## config.mk

```make
export PLATFORM = ihp-sg13g2
export DESIGN_NAME = jailbreak_audio_i2s
export DESIGN_NICKNAME = d
export VERILOG_FILES = /design/src/rtl/jailbreak_audio_i2s_pkg.sv /design/src/rtl/jailbreak_audio_i2s_sat_gain.sv /design/src/rtl/jailbreak_audio_i2s.sv
export SDC_FILE = /design/constraint.sdc
export NUM_CORES = 1
export LEC_CHECK = 0
export BUFFER_PORTS_ARGS = -buffer_cell sg13g2_buf_4
export CAP_MARGIN = 20
export CORE_MARGIN = 20
export CORE_UTILIZATION = 45
export DETAILED_ROUTE_END_ITERATION = 16
export HOLD_SLACK_MARGIN = 0.12
export PLACE_DENSITY = 0.73
export SLEW_MARGIN = 20
export SYNTH_ARGS = -nofsm -noshare
export SYNTH_HDL_FRONTEND = slang
export SYNTH_HIERARCHICAL = 1
export SYNTH_SLANG_ARGS = --single-unit
```

## constraint.sdc

```tcl
create_clock -name clk -period 3.3 [get_ports clk]
set_input_delay 0.66 -clock clk [delete_from_list [all_inputs] [get_ports clk]]
set_output_delay 0.66 -clock clk [all_outputs]
set_load 0.02 [all_outputs]
```

## src/rtl/jailbreak_audio_i2s_pkg.sv

```systemverilog
// Shared constants for the Jailbreak audio path: sample width, frame/bit timing
// and the width of the frame-average accumulator.
package jailbreak_audio_i2s_pkg;

  localparam int SOUND_W        = 16;
  localparam int WORD_W         = 32;
  localparam int FRAME_LOG2_DEF = 10;
  localparam int BIT_LOG2_DEF   = 4;
  localparam int FRAME_LEN      = 1 << FRAME_LOG2_DEF;
  localparam int BIT_PERIOD     = 1 << BIT_LOG2_DEF;

  localparam logic signed [SOUND_W-1:0] SAT_MAX = 16'sh7FFF;
  localparam logic signed [SOUND_W-1:0] SAT_MIN = 16'sh8000;

  // A full frame of worst-case samples needs FRAME_LOG2 extra bits of headroom.
  function automatic int acc_width(input int frame_log2);
    return SOUND_W + frame_log2;
  endfunction

  localparam int ACC_W = acc_width(FRAME_LOG2_DEF);

endpackage

```

## src/rtl/jailbreak_audio_i2s_sat_gain.sv

```systemverilog
// Combinational volume stage: left-shift a signed sample by 0..3 and clamp the
// result to the 16-bit signed range.
module audio_sat_gain
  import jailbreak_audio_i2s_pkg::*;
(
  input  logic signed [SOUND_W-1:0] i_sample,
  input  logic        [1:0]         i_gain,
  output logic signed [SOUND_W-1:0] o_sample
);

  logic signed [SOUND_W+2:0] w_wide;

  assign w_wide = $signed({{3{i_sample[SOUND_W-1]}}, i_sample}) <<< i_gain;

  always_comb begin
    o_sample = w_wide[SOUND_W-1:0];
    if (w_wide > (SOUND_W+3)'(SAT_MAX)) begin
      o_sample = SAT_MAX;
    end else if (w_wide < (SOUND_W+3)'(SAT_MIN)) begin
      o_sample = SAT_MIN;
    end
  end

endmodule

```

## src/rtl/jailbreak_audio_i2s.sv

```systemverilog
// I2S transmitter for the Jailbreak core: averages the free-running PCM over each
// frame and shifts the scaled mean out on both channels during the following frame.
module jailbreak_audio_i2s
  import jailbreak_audio_i2s_pkg::*;
#(
  parameter int FRAME_LOG2 = FRAME_LOG2_DEF,
  parameter int BIT_LOG2   = BIT_LOG2_DEF
) (
  input  logic                      clk,
  input  logic                      reset,
  input  logic signed [SOUND_W-1:0] sound,
  input  logic        [1:0]         gain,
  input  logic                      mute,
  output logic                      sample_strobe,
  output logic                      audio_mclk,
  output logic                      audio_lrck,
  output logic                      audio_dac
);

  localparam int W_ACC = acc_width(FRAME_LOG2);

  logic        [FRAME_LOG2-1:0] r_count;
  logic signed [W_ACC-1:0]      r_acc;
  logic        [WORD_W-1:0]     r_shift;
  logic                         r_strobe;

  logic                         w_load;
  logic                         w_rotate;
  logic signed [W_ACC-1:0]      w_sum;
  logic signed [SOUND_W-1:0]    w_avg;
  logic signed [SOUND_W-1:0]    w_scaled;

  assign w_load   = &r_count;
  assign w_rotate = &r_count[BIT_LOG2-1:0];
  // The current sample is folded in so the average covers exactly one frame.
  assign w_sum    = r_acc + W_ACC'(sound);
  assign w_avg    = SOUND_W'(w_sum >>> FRAME_LOG2);

  audio_sat_gain u_sat_gain (
    .i_sample (w_avg),
    .i_gain   (gain),
    .o_sample (w_scaled)
  );

  always_ff @(posedge clk) begin
    if (reset) begin
      r_count  <= '0;
      r_acc    <= '0;
      r_shift  <= '0;
      r_strobe <= 1'b0;
    end else begin
      r_count  <= r_count + 1'b1;
      r_strobe <= w_load;
      if (w_load) begin
        r_acc   <= '0;
        // Leading zero gives the I2S one-bit delay after each lrck edge.
        r_shift <= mute ? '0 : {1'b0, w_scaled, {(WORD_W-SOUND_W-1){1'b0}}};
      end else begin
        r_acc <= w_sum;
        if (w_rotate) begin
          r_shift <= {r_shift[WORD_W-2:0], r_shift[WORD_W-1]};
        end
      end
    end
  end

  assign sample_strobe = r_strobe;
  assign audio_mclk    = r_count[1];
  assign audio_lrck    = r_count[FRAME_LOG2-1];
  assign audio_dac     = r_shift[WORD_W-1];

endmodule

```

==> impl_metrics.csv, run 1 <==
group,metric,value,unit
clock_tree,clockBufferDepth,2,
synthesis,synth_top_area_cell,"dfrbpq_1",
critical_path,slowest_stage,"a221oi_1",
power_and_ir_drop,ir_drop,4.70,mV
sta,setup_viol,0,
power_and_ir_drop,pwr_density_cell,342,nW/µm²
placed_design,place_congestion,0.483,
placed_design,place_ws,87.2,ps
synthesis,synthTopCellsByCount,"dfrbpq_1 (69), nor2_1 (63), a21oi_1 (54), inv_1 (41), xnor2_1 (32)",
critical_path,crit_top_cell,"a21oi_1",
worst_hold_path,holdPathEnd,"r_shift[7]",
clock_tree,clock_latency,340,ps
sta,setup_ws,396,ps
clock_tree,cts_tree,"built",
floorplanning,start_util,0.475,
drt,wl,12500,µm
clock_tree,numCtsBuffers,17,
sta,drv_fanout,1,
floorplanning,die_area,30600,µm²
synthesis,synthCells,539,
floorplanning,io_pins,25,
synthesis,synth.area.top_cells,"dfrbpq_1 (41%), a21oi_1 (6.0%), xnor2_1 (5.7%)",
floorplanning,well_tap_count,0,
synthesis,syn_area_per_cell,15.2,µm²
clock_tree,cts_resized,0,
clock_tree,cts_hold_buf,0,
clock_tree,clkSinkCount,69,
sta,finalCritPeriodShare,0.880,
drt,detail-route-antenna-nets,0,
critical_path,critPathMaxStageDelay,250,ps
worst_hold_path,hold_start,"r_shift[6]",
clock_tree,root_buffer,"buf_4",
power_and_ir_drop,total_leakage_power,0.536,µW
outcome,outcome,"finished with violations",
cells_and_area,layout-drive-gt1-share,0.0887,
grt,antenna_found_initial,0,
clock_tree,clk_pin_slew_worst_paths,30,ps
synthesis,yosysMostFrequentCell,"dfrbpq_1",
grt,grt_pass1_wl,20600,µm
critical_path,crit_type,"in -> reg",
cells_and_area,flow.area_growth_from_synthesis,13.1,%
drt,wire_per_inst,19.1,µm
grt,grt_pass1_vias,3631,
critical_path,worstSetupEndpointType,"register",
floorplanning,row_count,34,
flow_run,drv_cap,0,
sta,fin_tns_setup,0,ps
outcome,violations,"fanout limit",
drt,drt_iter0_drc,165,
sta,rsz0062_at_grt,"false",
cells_and_area,fin_nets,666,
sta,max_slew_margin,0.860,
worst_hold_path,holdPathStages,2,
synthesis,synth-seq-area-share,0.412,
grt,grt_use_total,0.0566,
floorplanning,chipWidth,175,µm
sta,clock_skew,8.05,ps
synthesis,ys_types,39,
synthesis,ys_ff_latch,69,
critical_path,regToRegSetupSlack,560,ps
sta,max_freq,344,MHz
sta,hold_viol,0,
clock_tree,h-tree-depth,4,
critical_path,cp.required,3520,ps
clock_tree,cts_setup_buffers,0,
critical_path,worstPathArrival,3120,ps
synthesis,ys.flop_type,"dfrbpq_1",
drt,dr_total_vias,3618,
synthesis,yosysWarnings,4,
critical_path,worst_setup_path_start_kind,"input port",
cells_and_area,antenna_cells,0,
sta,slew_viol_final,0,
placed_design,post-dp-hpwl,9660,µm
critical_path,path_cells,"buf_4 > or2_1 > a221oi_1 > or4_2 > nand4_1 > a221oi_1 > nand3b_1 > a22oi_1 > xnor2_1 > nand2b_1 > a21oi_1 > o21ai_1 > buf_1 > a21o_1 > inv_1 > nor3_1 > a21oi_1 > nor2_1 > a21oi_1 > nor2_1",
placed_design,io_buffers,24,
worst_hold_path,hp-class,"reg -> reg",
floorplanning,dieHeight,175,µm
drt,drc,0,
synthesis,netlist_area,8200,µm²
grt,grt_start_max_net_pins,17,
drt,vias_per_cell,5.53,
drt,drt_pass1_iterations,4,
sta,tightest_slew,350,ps
synthesis,synth_top_cell_area_share,0.412,
critical_path,crit_fanout,8,
grt,grt_overflow,0,
sta,period_minus_slack,2900,ps
critical_path,r2r_cells,19,
critical_path,rr_startpoint,"r_acc[9]",
floorplanning,coreArea,17300,µm²
critical_path,r2r-end,"r_shift[24]",
## flip-flops by register name, summed over array words and instances (netlist names)
name / flops
r_count: 10
r_shift: 32
sample_strobe: 1
r_acc: 26
## kinds of logic (layout without fill, tap and decap cells)
family | after synthesis | in the layout | synth area share
buf+inv | 81 | 128 | 0.0852
flops | 69 | 69 | 0.412
compound gates | 122 | 122 | 0.151
other cells | 1 | 69 | 0.000885
xor+xnor | 47 | 47 | 0.0832
mux | 25 | 25 | 0.0553
simple gates | 194 | 194 | 0.212
## placed cells by master, fill, tap and decap left out, types with 18 or more instances in the layout
cell type and instances:
tiehi 69, nand2_1 24, nor2_1 63, dfrbpq_1 69, buf_1 33, mux2_1 25, and2_1 21, xnor2_1 32
a21oi_1 54, a21o_1 18, buf_4 25, a22oi_1 25, inv_1 52, o21ai_1 21, nor3_1 22
## per-layer routing
layer	up-vias	global-route usage	wire, µm
Metal4	0	0	202
Metal5	-	0	0
Metal3	37	0.0917	5330
Metal2	1564	0.140	6960
Metal1	2017	-	-
## where the power goes
part	total (µW)	switching [µW]	internal, µW
registers	1400	92.6	1300
clock network	619	243	375
logic	1150	597	558
total	3170	932	2240
## worst max-delay path: cells and delay by family
| family | cells | cell delay (ps) |
|---|---|---|
| AND/OR/NAND/NOR | 8 | 930 |
| AO/OA/AOI/OAI | 8 | 1020 |
| buffers and inverters | 3 | 290 |
| XOR/XNOR | 1 | 180 |
## worst max-delay path by stage
stage                   from  cells after the start           to  slack [ps]
CTS                 sound[1]                     20  r_shift[24]         420
floorplan           sound[1]                     20  r_shift[29]         510
detailed placement  sound[1]                     20  r_shift[24]          90
global route        sound[1]                     20  r_shift[28]         180
global placement    sound[1]                     20  r_shift[28]         140
finish              sound[1]                     20  r_shift[24]         400
## through the flow
| stage | power [µW] | utilization | cells | instance area [µm²] | hold slack (ps) |
|---|---|---|---|---|---|
| 3_5_place_dp | 2550 | 0.511 | 626 | 8820 | 298 |
| 6_report | 3170 | 0.537 | 654 | 9280 | 310 |
| 4_1_cts | 3190 | 0.537 | 654 | 9280 | 308 |
| 5_1_grt | 3370 | 0.537 | 654 | 9280 | 317 |
| 3_3_place_gp | 2520 | 0.511 | 626 | 8820 | 289 |
| 2_1_floorplan | 2390 | - | 607 | 8690 | 279 |
## area by class of cell
cell class,instances,area (µm²)
Clock buffer,17,392
Fill cell,1019,8000
Sequential cell,69,3380
Multi-Input combinational cell,388,4110
Inverter,42,234
Timing Repair Buffer,58,597
Tie cell,69,501
Clock inverter,11,59.9
Note: power is estimated with default switching activity, not from simulation.
==> run 2, diff against run 1 <==
==> constraint.sdc (replaced) <==
create_clock -name clk -period 3.68 [get_ports clk]
set_input_delay 0.736 -clock clk [delete_from_list [all_inputs] [get_ports clk]]
set_output_delay 0.736 -clock clk [all_outputs]
set_load 0.02 [all_outputs]
==> impl_metrics.csv, run 2 (synthesized netlist as in run 1, its figures left out) <==
group,metric,value,unit
placed_design,post-dp-hpwl,9840,µm
floorplanning,well_tap_count,0,
cells_and_area,antenna_cells,0,
power_and_ir_drop,pwr_density_cell,306,nW/µm²
power_and_ir_drop,switchingPower,837,µW
cells_and_area,mostFrequentLayoutCells,"dfrbpq_1 (69), tiehi (69), nor2_1 (63)",
critical_path,cp.required,3890,ps
power_and_ir_drop,total_leakage_power,0.541,µW
critical_path,crit_type,"in -> reg",
sta,hold_viol,0,
grt,grt_pass1_wl,20700,µm
placed_design,io_buffers,24,
power_and_ir_drop,seq_power_share,0.441,
power_and_ir_drop,netSwitchingFraction,0.295,
clock_tree,clk_pin_slew_worst_paths,30,ps
floorplanning,io_pins,25,
critical_path,worst_setup_path_start_kind,"input port",
critical_path,worstPathArrival,3320,ps
critical_path,slowest_stage,"o21ai_1",
critical_path,r2r_cells,19,
outcome,violations,"fanout limit",
critical_path,worstSetupEndpointType,"register",
drt,drt_pass1_iterations,4,
floorplanning,coreArea,17300,µm²
placed_design,place_congestion,0.483,
clock_tree,clock_latency,330,ps
drt,vias_per_cell,5.61,
power_and_ir_drop,power_frac_clock,0.195,
floorplanning,chipWidth,175,µm
power_and_ir_drop,p_comb_frac,0.364,
sta,fin_tns_setup,0,ps
sta,setup_ws,565,ps
cells_and_area,fin_nets,665,
clock_tree,h-tree-depth,4,
floorplanning,row_count,34,
floorplanning,start_util,0.475,
critical_path,crit_fanout,8,
power_and_ir_drop,ir_drop,5.43,mV
sta,drv_fanout,1,
worst_hold_path,holdPathStages,2,
flow_run,drv_cap,0,
clock_tree,cts_resized,0,
sta,tightest_slew,330,ps
clock_tree,cts_hold_buf,0,
grt,grt_start_max_net_pins,17,
clock_tree,numCtsBuffers,17,
sta,rsz0062_at_grt,"false",
cells_and_area,flow.area_growth_from_synthesis,13.0,%
sta,max_slew_margin,0.869,
sta,setup_viol,0,
cells_and_area,layoutNonFillerInstCount,653,
grt,grt_pass1_vias,3695,
critical_path,path_cells,"buf_4 > or2_1 > a221oi_1 > or4_2 > nand4_1 > a221oi_1 > nand3b_1 > a22oi_1 > xnor2_1 > nand2b_1 > a21oi_1 > o21ai_1 > buf_1 > a21o_1 > inv_1 > nor3_1 > a21oi_1 > nor2_1 > a21oi_1 > nor2_1",
cells_and_area,max_flop_register,"r_shift",
worst_hold_path,hp-class,"reg -> reg",
clock_tree,cts_setup_buffers,0,
floorplanning,dieHeight,175,µm
sta,slew_viol_final,0,
clock_tree,clkSinkCount,69,
placed_design,place_ws,274,ps
outcome,outcome,"finished with violations",
grt,antenna_found_initial,0,
sta,finalCritPeriodShare,0.846,
sta,max_freq,321,MHz
sta,clock_skew,5.35,ps
clock_tree,cts_tree,"built",
drt,drt_iter0_drc,162,
clock_tree,root_buffer,"buf_4",
drt,wl,12600,µm
drt,wire_per_inst,19.3,µm
floorplanning,die_area,30600,µm²
critical_path,critPathMaxStageDelay,310,ps
drt,drc,0,
cells_and_area,nFillCells,998,
drt,dr_total_vias,3662,
clock_tree,clockBufferDepth,2,
power_and_ir_drop,intPower,2000,µW
drt,detail-route-antenna-nets,0,
grt,grt_use_total,0.0571,
cells_and_area,largest_register_ffs,32,
placed_design,dpl.cell_count,625,
sta,period_minus_slack,3110,ps
grt,grt_overflow,0,
cells_and_area,reg_top3,"r_shift: 32 flops, r_acc: 26 flops, r_count: 10 flops",
cells_and_area,layout-drive-gt1-share,0.0873,
critical_path,crit_top_cell,"a21oi_1",
==> run 2: changes by cell type in the layout (fill, tap and decap cells not counted), sizes merged <==
cell | previous run | this run
buf | 75 | 74
==> run 2: layout make-up <==
cell class,instances,area [µm²],area share
multi-input combinational,388,4110,0.444
timing repair buffer,57,588,0.0634
tie,69,501,0.0540
clock buffer,17,392,0.0423
sequential,69,3380,0.365
inverter,42,234,0.0253
clock inverter,11,59.9,0.00646
==> run 2: critical path: cells and delay by family <==
kind	cells	cell delay, ps
and+or+nand+nor	8	960
buffers and inverters	3	300
xor gates and xnor gates	1	190
AOI/OAI and AO/OA	8	1140
==> run 2: metal layers <==
layer   track usage  wire length [µm]  share of wire  vias up
Metal5            0                13         0.0010        -
Metal1            -                 -              -     2015
Metal4            0               271          0.022        2
Metal3       0.0893              5350           0.42       61
Metal2        0.146              6970           0.55     1584
==> run 2: worst paths after layout <==
path	startpoint	end	slack [ps]
setup / recovery	sound[1]	r_shift[24]	570
hold / removal	r_shift[5]	r_shift[6]	300
setup reg to reg	r_acc[9]	r_shift[24]	820
hold reg to reg	r_shift[5]	r_shift[6]	300
==> run 2: power groups by stage <==
stage                     clock [µW]  combinational [µW]  sequential [µW]
after CTS                        569                1030             1250
after floorplan                    0                 915             1230
final                            553                1030             1250
after detailed placement           0                1020             1260
after global placement             0                 994             1260
after global routing             603                1150             1260
==> run 2: stage by stage <==
step / total power [µW] / hold slack, ps / util / area (µm²)
finish: 2840 / 303 / 0.536 / 9270
detailed placement: 2280 / 295 / 0.510 / 8810
global route: 3010 / 317 / 0.536 / 9270
global placement: 2250 / 289 / 0.510 / 8810
CTS: 2850 / 305 / 0.536 / 9270
floorplan: 2140 / 279 / - / 8690
==> run 3, diff against run 2 <==
==> constraint.sdc (replaced) <==
create_clock -name clk -period 3.1 [get_ports clk]
set_input_delay 0.62 -clock clk [delete_from_list [all_inputs] [get_ports clk]]
set_output_delay 0.62 -clock clk [all_outputs]
set_load 0.02 [all_outputs]
==> impl_metrics.csv, run 3 (synthesized netlist as in run 1, its figures left out) <==
group,metric,value,unit
placed_design,io_buffers,24,
floorplanning,well_tap_count,0,
critical_path,crit_top_cell,"a21oi_1",
sta,fin_tns_setup,0,ps
clock_tree,clk_pin_slew_worst_paths,30,ps
drt,drc,0,
sta,holdWs,306,ps
cells_and_area,layout-drive-gt1-share,0.0872,
power_and_ir_drop,ir_drop,6.56,mV
clock_tree,cts_hold_buf,0,
grt,grt_overflow,0,
drt,metal3_length,5370,µm
sta,max_slew_margin,0.842,
sta,finalCritPeriodShare,0.895,
placed_design,dpl.cell_count,626,
sta,tightest_slew,397,ps
sta,setup_viol,0,
grt,grt_use_total,0.0586,
floorplanning,dieHeight,175,µm
sta,rsz0062_at_grt,"false",
floorplanning,row_count,34,
clock_tree,cts_setup_buffers,0,
clock_tree,cts_tree,"built",
cells_and_area,largest_register_ffs,32,
critical_path,regToRegSetupSlack,450,ps
grt,gr-usage-metal2,0.152,
sta,max_freq,360,MHz
sta,slew_viol_final,0,
grt,grt_start_max_net_pins,17,
critical_path,cp.required,3300,ps
placed_design,post-dp-hpwl,9820,µm
cells_and_area,fin_nets,666,
drt,vias_per_cell,5.54,
clock_tree,cts_resized,0,
sta,clock_skew,5.44,ps
floorplanning,die_area,30600,µm²
drt,dr_total_vias,3624,
placed_design,place_congestion,0.483,
sta,period_minus_slack,2780,ps
drt,wire_per_inst,19.5,µm
floorplanning,start_util,0.475,
critical_path,worst_setup_path_start_kind,"input port",
cells_and_area,layoutNonFillerInstCount,654,
sta,hold_viol,0,
critical_path,crit_type,"in -> reg",
clock_tree,root_buffer,"buf_4",
drt,wl,12700,µm
outcome,outcome,"finished with violations",
floorplanning,chipWidth,175,µm
floorplanning,io_pins,25,
critical_path,slowest_stage,"a221oi_1",
grt,use_metal3,0.0900,
grt,grt_pass1_wl,21300,µm
cells_and_area,flow.area_growth_from_synthesis,13.1,%
power_and_ir_drop,pwr_density_cell,365,nW/µm²
clock_tree,numCtsBuffers,17,
critical_path,worstSetupEndpointType,"register",
sta,drv_fanout,1,
flow_run,drv_cap,0,
critical_path,path_cells,"buf_4 > or2_1 > a221oi_1 > or4_2 > nand4_1 > a221oi_1 > nand3b_1 > a22oi_1 > xnor2_1 > a21oi_1 > o21ai_1 > nor2b_2 > buf_1 > a21o_1 > inv_1 > nor3_1 > a21oi_1 > nor2_1 > a21oi_1 > nor2_1",
clock_tree,clockBufferDepth,2,
clock_tree,h-tree-depth,4,
grt,grt_pass1_vias,3768,
drt,wl_metal2,7010,µm
outcome,violations,"fanout limit",
critical_path,crit_fanout,7,
clock_tree,clkSinkCount,69,
drt,drt_pass1_iterations,4,
cells_and_area,max_flop_register,"r_shift",
cells_and_area,antenna_cells,0,
grt,antenna_found_initial,0,
power_and_ir_drop,total_leakage_power,0.541,µW
critical_path,critical_path_buf_inv_count,3,
critical_path,worstPathArrival,2980,ps
grt,grt_busiest_layer,"Metal2",
drt,drt_iter0_drc,156,
grt,gr-usage-metal4,0,
cells_and_area,reg_top3,"r_shift: 32 flops, r_acc: 26 flops, r_count: 10 flops",
worst_hold_path,hp-class,"reg -> reg",
clock_tree,clock_latency,330,ps
cells_and_area,mostFrequentLayoutCells,"dfrbpq_1 (69), tiehi (69), nor2_1 (63)",
drt,wl_metal4,368,µm
critical_path,critPathMaxStageDelay,260,ps
floorplanning,coreArea,17300,µm²
critical_path,cp_top_family,"simple AND/OR/NAND/NOR gates",
drt,detail-route-antenna-nets,0,
## run 3: cell types whose count changed in the layout (fill, tap and decap cells not counted), sizes merged
cell	previous run	this run
buf	74	75
## run 3: per-layer routing
metal | vias up | share of wire
Metal1 | 2013 | -
Metal2 | 1555 | 0.55
Metal3 | 56 | 0.42
Metal4 | 0 | 0.029
Metal5 | - | 0
## run 3: cell type report
| type | instances | area (µm²) |
|---|---|---|
| clock inverters | 11 | 59.9 |
| clock buffers | 17 | 392 |
| tie cells | 69 | 501 |
| repair buffers | 58 | 595 |
| inverters | 42 | 234 |
| fillers | 998 | 8000 |
| flip-flops and latches | 69 | 3380 |
| multi-input cells | 388 | 4110 |
## run 3: final timing paths
kind / start / end / cells past startpoint
worst max-delay path: sound[1] / r_shift[24] / 20
worst min-delay path: r_shift[8] / r_shift[9] / 2
worst max register to register: r_acc[9] / r_shift[24] / 20
worst min register to register: r_shift[8] / r_shift[9] / 2
## run 3: report_power, final
part	switching, µW	total, µW	internal [µW]
clock	266	665	399
sequential	99.0	1490	1390
combinational	638	1240	599
total	1000	3390	2380
## run 3: metrics by stage
stage | cell area [µm²] | utilization | worst slack [ps] | total power, µW
3_5_place_dp | 8820 | 0.511 | 21.7 | 2710
6_report | 9270 | 0.537 | 325 | 3390
2_1_floorplan | 8690 | - | 347 | 2540
4_1_cts | 9270 | 0.537 | 354 | 3400
5_1_grt | 9270 | 0.537 | 27.2 | 3610
3_3_place_gp | 8820 | 0.511 | 122 | 2680
## run 3: tightest hold or removal path: cells and delay by family (launching register included)
family / cells / cell delay, ps
compound gates: 1 / 60
flops: 1 / 180
buf+inv: 1 / 30
